## src/rtl/fifo_pkg.sv

```systemverilog
// Shared constants for the parametrised FIFO.
// Default geometry and output-mode encodings.
package fifo_pkg;

    localparam int DEF_DATA_WIDTH = 8;
    localparam int DEF_ADDR_WIDTH = 5;

    localparam int FWFT       = 0;
    localparam int REGISTERED = 1;

endpackage

```

## src/rtl/fifo_ram.sv

```systemverilog
// Simple dual-port storage for the FIFO.
// One synchronous write port, one asynchronous read port.
module fifo_ram
    import fifo_pkg::*;
#(
    parameter int DATA_WIDTH = DEF_DATA_WIDTH,
    parameter int ADDR_WIDTH = DEF_ADDR_WIDTH
) (
    input  logic                  clock,
    input  logic                  write_en,
    input  logic [ADDR_WIDTH-1:0] write_addr,
    input  logic [DATA_WIDTH-1:0] write_data,
    input  logic [ADDR_WIDTH-1:0] read_addr,
    output logic [DATA_WIDTH-1:0] read_data
);

    localparam int DEPTH = 2 ** ADDR_WIDTH;

    logic [DATA_WIDTH-1:0] mem [DEPTH];

    // Storage is never reset; only the write port changes it.
    always_ff @(posedge clock) begin
        if (write_en) begin
            mem[write_addr] <= write_data;
        end
    end

    assign read_data = mem[read_addr];

endmodule

```

## src/rtl/fifo_buffer_param.sv

```systemverilog
// Parametrised single-clock FIFO with thresholds, sticky
// error flags, synchronous flush and optional output register.
module fifo_buffer_param
    import fifo_pkg::*;
#(
    parameter int DATA_WIDTH = DEF_DATA_WIDTH,
    parameter int ADDR_WIDTH = DEF_ADDR_WIDTH,
    parameter int OUTPUT_REG = FWFT
) (
    input  logic                  clock,
    input  logic                  reset_n,
    input  logic                  write_enable,
    input  logic                  read_enable,
    input  logic                  clear,
    input  logic [DATA_WIDTH-1:0] data_in,
    input  logic [ADDR_WIDTH:0]   full_tresh,
    input  logic [ADDR_WIDTH:0]   empty_tresh,
    output logic [DATA_WIDTH-1:0] data_out,
    output logic                  data_valid,
    output logic                  empty,
    output logic                  full,
    output logic                  almost_empty,
    output logic [ADDR_WIDTH:0]   level,
    output logic                  overflow,
    output logic                  underflow
);

    localparam logic [ADDR_WIDTH:0] DEPTH_V =
        (ADDR_WIDTH+1)'(2 ** ADDR_WIDTH);

    logic [ADDR_WIDTH-1:0] wr_ptr;
    logic [ADDR_WIDTH-1:0] rd_ptr;
    logic [ADDR_WIDTH:0]   eff_tresh;
    logic [DATA_WIDTH-1:0] ram_data;
    logic                  wr_ok;
    logic                  rd_ok;

    // Out-of-range or zero threshold falls back to full depth.
    always_comb begin
        eff_tresh = full_tresh;
        if (full_tresh == '0 || full_tresh > DEPTH_V) begin
            eff_tresh = DEPTH_V;
        end
    end

    assign empty        = (level == '0);
    assign full         = (level >= eff_tresh);
    assign almost_empty = (level <= empty_tresh);

    assign wr_ok = write_enable && !full && !clear;
    assign rd_ok = read_enable && !empty && !clear;

    // Pointers wrap naturally at DEPTH; flush rewinds both.
    always_ff @(posedge clock or negedge reset_n) begin
        if (!reset_n) begin
            wr_ptr <= '0;
            rd_ptr <= '0;
        end else if (clear) begin
            wr_ptr <= '0;
            rd_ptr <= '0;
        end else begin
            if (wr_ok) wr_ptr <= wr_ptr + 1'b1;
            if (rd_ok) rd_ptr <= rd_ptr + 1'b1;
        end
    end

    // Occupancy moves only when exactly one side is accepted.
    always_ff @(posedge clock or negedge reset_n) begin
        if (!reset_n) begin
            level <= '0;
        end else if (clear) begin
            level <= '0;
        end else begin
            case ({wr_ok, rd_ok})
                2'b10:   level <= level + 1'b1;
                2'b01:   level <= level - 1'b1;
                default: level <= level;
            endcase
        end
    end

    // Sticky error flags, cleared only by flush or reset.
    always_ff @(posedge clock or negedge reset_n) begin
        if (!reset_n) begin
            overflow  <= 1'b0;
            underflow <= 1'b0;
        end else if (clear) begin
            overflow  <= 1'b0;
            underflow <= 1'b0;
        end else begin
            if (write_enable && full) overflow  <= 1'b1;
            if (read_enable && empty) underflow <= 1'b1;
        end
    end

    fifo_ram #(
        .DATA_WIDTH(DATA_WIDTH),
        .ADDR_WIDTH(ADDR_WIDTH)
    ) u_ram (
        .clock     (clock),
        .write_en  (wr_ok),
        .write_addr(wr_ptr),
        .write_data(data_in),
        .read_addr (rd_ptr),
        .read_data (ram_data)
    );

    if (OUTPUT_REG == REGISTERED) begin : g_reg
        logic [DATA_WIDTH-1:0] dout_q;
        logic                  valid_q;

        // Capture the head on each accepted read; valid for one cycle.
        always_ff @(posedge clock or negedge reset_n) begin
            if (!reset_n) begin
                dout_q  <= '0;
                valid_q <= 1'b0;
            end else if (clear) begin
                valid_q <= 1'b0;
            end else if (rd_ok) begin
                dout_q  <= ram_data;
                valid_q <= 1'b1;
            end else begin
                valid_q <= 1'b0;
            end
        end

        assign data_out   = dout_q;
        assign data_valid = valid_q;
    end else begin : g_fwft
        assign data_out   = ram_data;
        assign data_valid = !empty;
    end

endmodule

```

## config.mk

```make
export PLATFORM = asap7
export DESIGN_NAME = fifo_buffer_param
export DESIGN_NICKNAME = d
export VERILOG_FILES = /design/src/rtl/fifo_pkg.sv /design/src/rtl/fifo_ram.sv /design/src/rtl/fifo_buffer_param.sv
export SDC_FILE = /design/constraint.sdc
export NUM_CORES = 1
export LEC_CHECK = 0
export ABC_AREA = 1
export ABC_CLOCK_PERIOD_IN_PS = 260
export BUFFER_PORTS_ARGS = -buffer_cell BUFx2_ASAP7_75t_R
export CAP_MARGIN = 10
export CORE_MARGIN = 0.5
export CORE_UTILIZATION = 45
export CORNER = BC
export CTS_BUF_LIST = BUFx2_ASAP7_75t_R BUFx4_ASAP7_75t_R BUFx8_ASAP7_75t_R
export CTS_CLUSTER_DIAMETER = 20
export DETAILED_ROUTE_END_ITERATION = 16
export PLACE_DENSITY = 0.64
export SLEW_MARGIN = 0
export SYNTH_ARGS = -nofsm -noshare
export SYNTH_HDL_FRONTEND = slang
export SYNTH_SLANG_ARGS = --single-unit
```

## constraint.sdc

```tcl
# times in ps, capacitances in fF
create_clock -name clock -period 260 [get_ports clock]
set_input_delay 0 -clock clock [delete_from_list [all_inputs] [get_ports clock]]
set_output_delay 0 -clock clock [all_outputs]
set_load 2 [all_outputs]
```

==> metrics.txt, run 1 <==
run status=finished, violations left; violations in the final reports=negative setup slack; half-perimeter wire length after placement=2850 um; share of the synthesized area in the top cell type=38.9%; share of synthesized registers carrying an async set or reset=6.57%; Clock H-tree levels=2; wire length after detailed routing=4810 um; Reg clk slew, reported paths=12 ps; clock latency at the later pin of the worst-skew pair=73 ps; grt total ovfl=0; synthesis-to-layout area growth=14.5%; Synth area leaders=DFFHQNx1 39%, AO21x1 12%, NOR2x1 8.7%, OA21x2 7.1%, NAND2x1 5.8%; FP Rows=76; maximum count of clock buffers along a single path=3; final count of pins violating max slew=0; sum of negative setup slack=-317 ps; maximum number of pins on one net before global-route repair=43; number of violations of the max-capacitance limit=0; die extent in y=21.6 um; Worst path top cell family by delay=compound AO/OA/AOI/OAI gates; worst clock skew=5.33 ps; worst relative slew slack=62.5%; biggest fanout along the worst timing path=10; sinks on the clock net=274; routed len/inst=2.56 um; GPL Wtd Cong=0.563; number of endpoints failing setup at the final stage=10; Ports=45; count of buffer and inverter cells on the critical path=5; Critical Path Start Type=flip-flop; crit path setup slack, layout=-41.2 ps; startpoint-to-endpoint class of the critical path=reg2out; areal power density over the cells=22800 nW/um^2; peak ir drop on the vdd network=6.49 mV; via/cell ratio=7.60; transition time at the pin with the least slew margin=120 ps; clock root buffer=BUFx4; beginning of the critical path=rd_ptr[0]; number of hold violations in the final report=0; utilization after layout=52.0%; count of unique library cells instantiated by Yosys=37; Critical Path Most Common Cell=BUFx6f; Worst path max stage delay=42 ps; number of global-route vias before repair=12.1k; mean area per synthesized cell=0.125 sq um; Tightest Hold Check Type=in2reg; number of buffers added by the clock tree synthesis step=34; most area-hungry cell type in the Yosys netlist=DFFHQNx1; unrepaired setup endpoints after global routing=yes; initial core utilization=45.4%; antenna-violating nets left=0; total area of multi-input combinational cells=93.2 sq um; FF+latch area=81.5 sq um; global-route wire length before repair=6850 um; Core Box Area=422 sq um; Critical Path Sink Type=output pin; startpoint of the most critical hold path=data_in[3]; total inserted antenna cells=0; critical-path cell list=BUFx6f, INVx5, NOR2x2, BUFx6f, BUFx12f, AO221x1, OA211x2, OA21x2, AO21x1, BUFx3; period utilisation layout=116%; Overall Global Routing Usage=12.1%; fill count=2159; via total after detailed routing=14.3k; DRC errors left=0; Critical-path top delay cell=DFFASRHQNx1; flops & latches, synth=274; most frequently used flop master after synthesis=DFFHQNx1; area of the die=469 sq um; post-layout min period=301 ps; count of nets after finishing=1731; 1st-iter DRT viols=338; Crit path required time=260 ps; first-pass iteration count of the detailed router=4; max frequency=3320 MHz; Post-Place Cells=1711; leakage power figure=154 nW; fraction of layout cells with a size suffix above 1=29.8%; CTS tree=done; critical path arrival=301 ps; part of the Yosys area used for sequential elements=42.5%; synthesized area=192 sq um; port buffer count=44; Cells after Synth=1531; count of non-filler cells in the finished layout=1879; Yosys warning total=1; width of the chip=21.6 um; startpoint of the worst-slack reg-to-reg timing path=level[4]
==> worst paths after layout <==
kind | slack [ps] | endpoint | cells after the start
worst min-delay path | 5 | u_ram.mem[16][3] | 6
max in group asynchronous | 228 | wr_ptr[2] | 8
worst max-delay path | -41 | data_out[3] | 10
worst min register to register | 44 | u_ram.mem[15][6] | 2
worst max register to register | -3 | u_ram.mem[3][6] | 13
min in group asynchronous | 12 | level[5] | 8
==> area by class of cell <==
cell class	instances	share of cell area [%]
Clock buffer	54	3.58
Clock inverter	4	0.139
Inverter	214	4.33
Multi-Input combinational cell	938	42.5
Sequential cell	274	37.1
Tap cell	152	2.02
Tie cell	18	0.359
Timing Repair Buffer	225	10.0
==> power by group <==
group          internal [W]  leakage [nW]  total (W)  switching [W]
combinational      0.000951           106    0.00187       0.000914
sequential          0.00175          40.6    0.00181      0.0000632
clock              0.000750          6.75    0.00134       0.000586
==> tightest hold or removal path, stage by stage <==
cell and delay, ps:
BUFx2 11, BUFx2 12, BUFx2 12, BUFx2 12, BUFx2 21, OA21x2 20
==> cells in the final DEF (no fill, tap or decap), types with 7 or more instances in the layout <==
master       netlist  final
AND2x2             9      8
AND3x1            30     30
AO21x1           267    266
AO21x2            10     11
AO221x1           63     63
AOI21x1           25     25
BUFx12f            0      7
BUFx2             74    112
BUFx3             19     70
BUFx4              0      7
BUFx6f            12     40
BUFx8              0     37
DFFASRHQNx1       18     18
DFFHQNx1         256    256
INVx1            212    208
NAND2x1          128    124
NAND2x2            7     13
NOR2x1           190    181
NOR2x2             4     13
OA211x2           23     23
OA21x2           134    134
OAI21x1            9      9
TIEHIx1            1     18
XOR2x2             9      9
==> flip-flops by register name, indices dropped and copies added, names as in the netlist <==
register and count:
u_ram.mem 256, wr_ptr 5, level 6, overflow 1, underflow 1, rd_ptr 5
==> routing by layer <==
layer | up-vias | track usage [%] | wire length (um)
M1 | 5374 | - | -
M2 | 7895 | 30.2 | 1900
M3 | 918 | 23.8 | 2270
M4 | 98 | 2.90 | 534
M5 | 2 | 2.02 | 98
M6 | 0 | 0 | 0
M7 | - | 0 | 0
==> metrics by stage <==
step	hold slack, ps	worst slack (ps)	power, W	cell area, sq um
after global routing	1.01	-49.6	0.00514	220
final	5.07	-41.2	0.00501	220
after detailed placement	8.90	-10.7	0.00348	200
after floorplan	-16.9	-8.73	0.00314	193
after CTS	1.16	-38.5	0.00496	216
after global placement	8.88	-6.26	0.00348	200
==> repair_timing <==
action                                  4_1_cts  5_1_grt
hold buffers                                 59        1
gates cloned                                  6        9
pin swaps                                    10       23
setup buffers                                14       21
gates resized for setup                      34       27
hold endpoints to repair                    172        1
endpoints found under the setup margin       58       44
==> kinds of logic after synthesis <==
| kind of cell | Yosys count | share of synthesized area (%) |
|---|---|---|
| buffers and inverters | 320 | 9.55 |
| other | 1 | 0.0228 |
| adders and majority gates | 1 | 0.106 |
| AOI/OAI and AO/OA | 544 | 29.1 |
| DFF | 274 | 42.5 |
| and+or+nand+nor | 381 | 17.9 |
| xor gates and xnor gates | 10 | 0.836 |
==> synth_stat cells, types with 7 or more instances <==
master,instances
AND2x2,9
AND3x1,30
AO21x1,267
AO21x2,10
AO221x1,63
AOI21x1,25
BUFx2,74
BUFx3,19
BUFx6f,12
DFFASRHQNx1,18
DFFHQNx1,256
INVx1,212
NAND2x1,128
NAND2x2,7
NOR2x1,190
OA211x2,23
OA21x2,134
OAI21x1,9
XOR2x2,9
Note: power is estimated with default switching activity, not from simulation.
==> run 2, diff against run 1 <==
Settings changed: CELL_PAD_IN_SITES_DETAIL_PLACEMENT from default to 2, CELL_PAD_IN_SITES_GLOBAL_PLACEMENT from default to 2, CORE_UTILIZATION 45 to 38, PLACE_DENSITY 0.64 to 0.78.
==> metrics.txt, run 2 (synthesized netlist as in run 1, its figures left out) <==
register with the most flip-flops=u_ram.mem; Critical Path Sink Type=output pin; Core Box Area=502 sq um (+19%); clock root buffer=BUFx8; max frequency=3300 MHz (-0.61%); fill count=3062 (+42%); first-pass iteration count of the detailed router=4 (unchanged); fraction of layout cells with a size suffix above 1=38.9% (+9.2 points); clock latency at the later pin of the worst-skew pair=64 ps (-9 ps); number of hold violations in the final report=0 (unchanged); initial core utilization=38.2% (-7.2 points); Non-Filler Cell Area, Final=233 sq um (+6.0%); maximum number of pins on one net before global-route repair=38 (-12%); M3 wire length=3060 um (+35%); proportion of power drawn by flip-flops and latches=35.2% (-0.9 points); number of endpoints failing setup at the final stage=199 (+189); FF+latch area=81.5 sq um (unchanged); M2 wire length=2400 um (+26%); violations in the final reports=negative setup slack; Reg clk slew, reported paths=12 ps (about the same); Crit path required time=260 ps (about the same); antenna-violating nets left=0 (unchanged); worst setup slack after placement=-10.6 ps (+0.0644 ps); Hold WS=2.22 ps (-2.86 ps); number of violations of the max-capacitance limit=0 (unchanged); unrepaired setup endpoints after global routing=yes; crit path setup slack, layout=-43.1 ps (-1.84 ps); total area of multi-input combinational cells=102 sq um (+9.3%); wire length after detailed routing=6140 um (+28%); total inserted antenna cells=0 (unchanged); clock network power share=26.7% (about the same); proportion of power drawn by combinational gates=38.2% (+1.0 points); area of the die=551 sq um (+18%); commonest cells after routing, fill and taps aside=267 x AO21x1, 256 x DFFHQNx1, 207 x INVx1, 134 x OA21x2, 111 x NOR2x2; Tightest Hold Check Type=in2reg; FP Rows=83 (+9.2%); cell-internal power=0.00353 W (+2.4%); routed wl M4=569 um (+6.6%); 1st-iter DRT viols=325 (-3.8%); Clock H-tree levels=2 (unchanged); leading cell type in the layout, fill and taps excluded=AO21x1; period utilisation layout=117% (+0.71 points); DRC errors left=0 (unchanged); critical path arrival=303 ps (+2 ps); largest registers=u_ram.mem: 256 flops, level: 6 flops; port buffer count=44 (unchanged); GPL Wtd Cong=0.565 (+0.32%); share of total power consumed by net switching=32.1% (+0.86 points); count of nets after finishing=1751 (+1.2%); Critical Path Start Type=flip-flop; number of buffers added by the clock tree synthesis step=35 (+2.9%); grt total ovfl=0 (unchanged); peak ir drop on the vdd network=6.66 mV (+2.6%); areal power density over the cells=22300 nW/um^2 (-2.1%); via total after detailed routing=15.2k (+6.1%); final count of pins violating max slew=0 (unchanged); half-perimeter wire length after placement=3420 um (+20%); Post-Place Cell Area=201 sq um (+0.80%); biggest fanout along the worst timing path=32 (+22); sinks on the clock net=274 (unchanged); switching power=0.00167 W (+6.5%); width of the chip=23.5 um (+8.4%); CTS tree=done; post-layout min period=303 ps (+1.84 ps); number of flip-flops in the largest register=256 (unchanged); transition time at the pin with the least slew margin=161 ps (+40.7 ps); run status=finished, violations left; Ports=45 (unchanged); routed len/inst=3.21 um (+26%); die extent in y=23.5 um (+8.4%); Register-to-Register Setup Slack=-21 ps (-17 ps); number of global-route vias before repair=13.7k (+13%); via/cell ratio=7.92 (+4.2%); worst relative slew slack=49.7% (-13 points); worst clock skew=4.56 ps (-0.769 ps); Overall Global Routing Usage=11.8% (-0.26 points); global-route wire length before repair=7970 um (+16%); synthesis-to-layout area growth=21.3%; maximum count of clock buffers along a single path=3 (unchanged); startpoint-to-endpoint class of the critical path=reg2out; leakage power figure=168 nW (+9.3%)
## run 2: cell types whose count changed in the layout (fill, tap and decap cells not counted), sizes merged
cell,previous run,this run
OAI21,9,10
INV,218,214
BUF,279,302
## run 2: what timing repair did
item,4_1_cts,5_1_grt
endpoints found under the hold margin,140,0
setup endpoints to repair,66,257
hold buffers,41,0
pin swaps,15,29
gates cloned,5,28
gates resized for setup,39,216
setup buffers,19,24
## run 2: routing by layer
metal  vias up  track usage, %  share of wire [%]
M3         849            24.8                 50
M7           -               0                  0
M6           0               0                  0
M2        8781            28.3                 39
M5           0            1.96                1.9
M4         110            2.11                9.3
M1        5416               -                  -
## run 2: worst paths after layout
path	end	startpoint	cells after the start
worst max-delay path	data_out[4]	rd_ptr[0]	9
worst min-delay path	u_ram.mem[13][4]	data_in[4]	4
worst max register to register	u_ram.mem[10][1]	level[4]	14
worst min register to register	u_ram.mem[16][4]	u_ram.mem[16][4]	2
max in group asynchronous	overflow	reset_n	8
min in group asynchronous	level[3]	reset_n	7
## run 2: final cells by class
class | instances | share of cell area [%]
flip-flops and latches | 274 | 35.0
clock buffers | 59 | 3.65
inverters | 214 | 4.09
tie cells | 18 | 0.338
well taps | 166 | 2.08
multi-input cells | 939 | 43.8
repair buffers | 243 | 11.0
## run 2: power groups by stage
stage	clock, W	combinational, W	sequential, W
final	0.00139	0.00198	0.00183
after global routing	0.00144	0.00205	0.00183
after CTS	0.00139	0.00183	0.00182
after detailed placement	0	0.00166	0.00187
after global placement	0	0.00164	0.00187
after floorplan	0	0.00129	0.00185
## run 2: metrics by stage
step | utilization (%) | TNS [ps] | power, W | cells
floorplan | - | -914 | 0.00314 | 1548
global placement | 40.1 | -52.3 | 0.00351 | 1738
detailed placement | 40.1 | -329 | 0.00353 | 1738
CTS | 43.2 | -282 | 0.00503 | 1862
global route | 46.3 | -3268 | 0.00532 | 1913
finish | 46.3 | -1834 | 0.00520 | 1913
## run 2: critical path, cell delays in order, from the launching register on
cell         delay [ps]
DFFASRHQNx1          49
BUFx6f               19
BUFx12f              16
NOR2x1               14
AO21x1               17
AO221x1              22
OA211x2              30
OR2x2                18
AO21x1               15
BUFx2                16
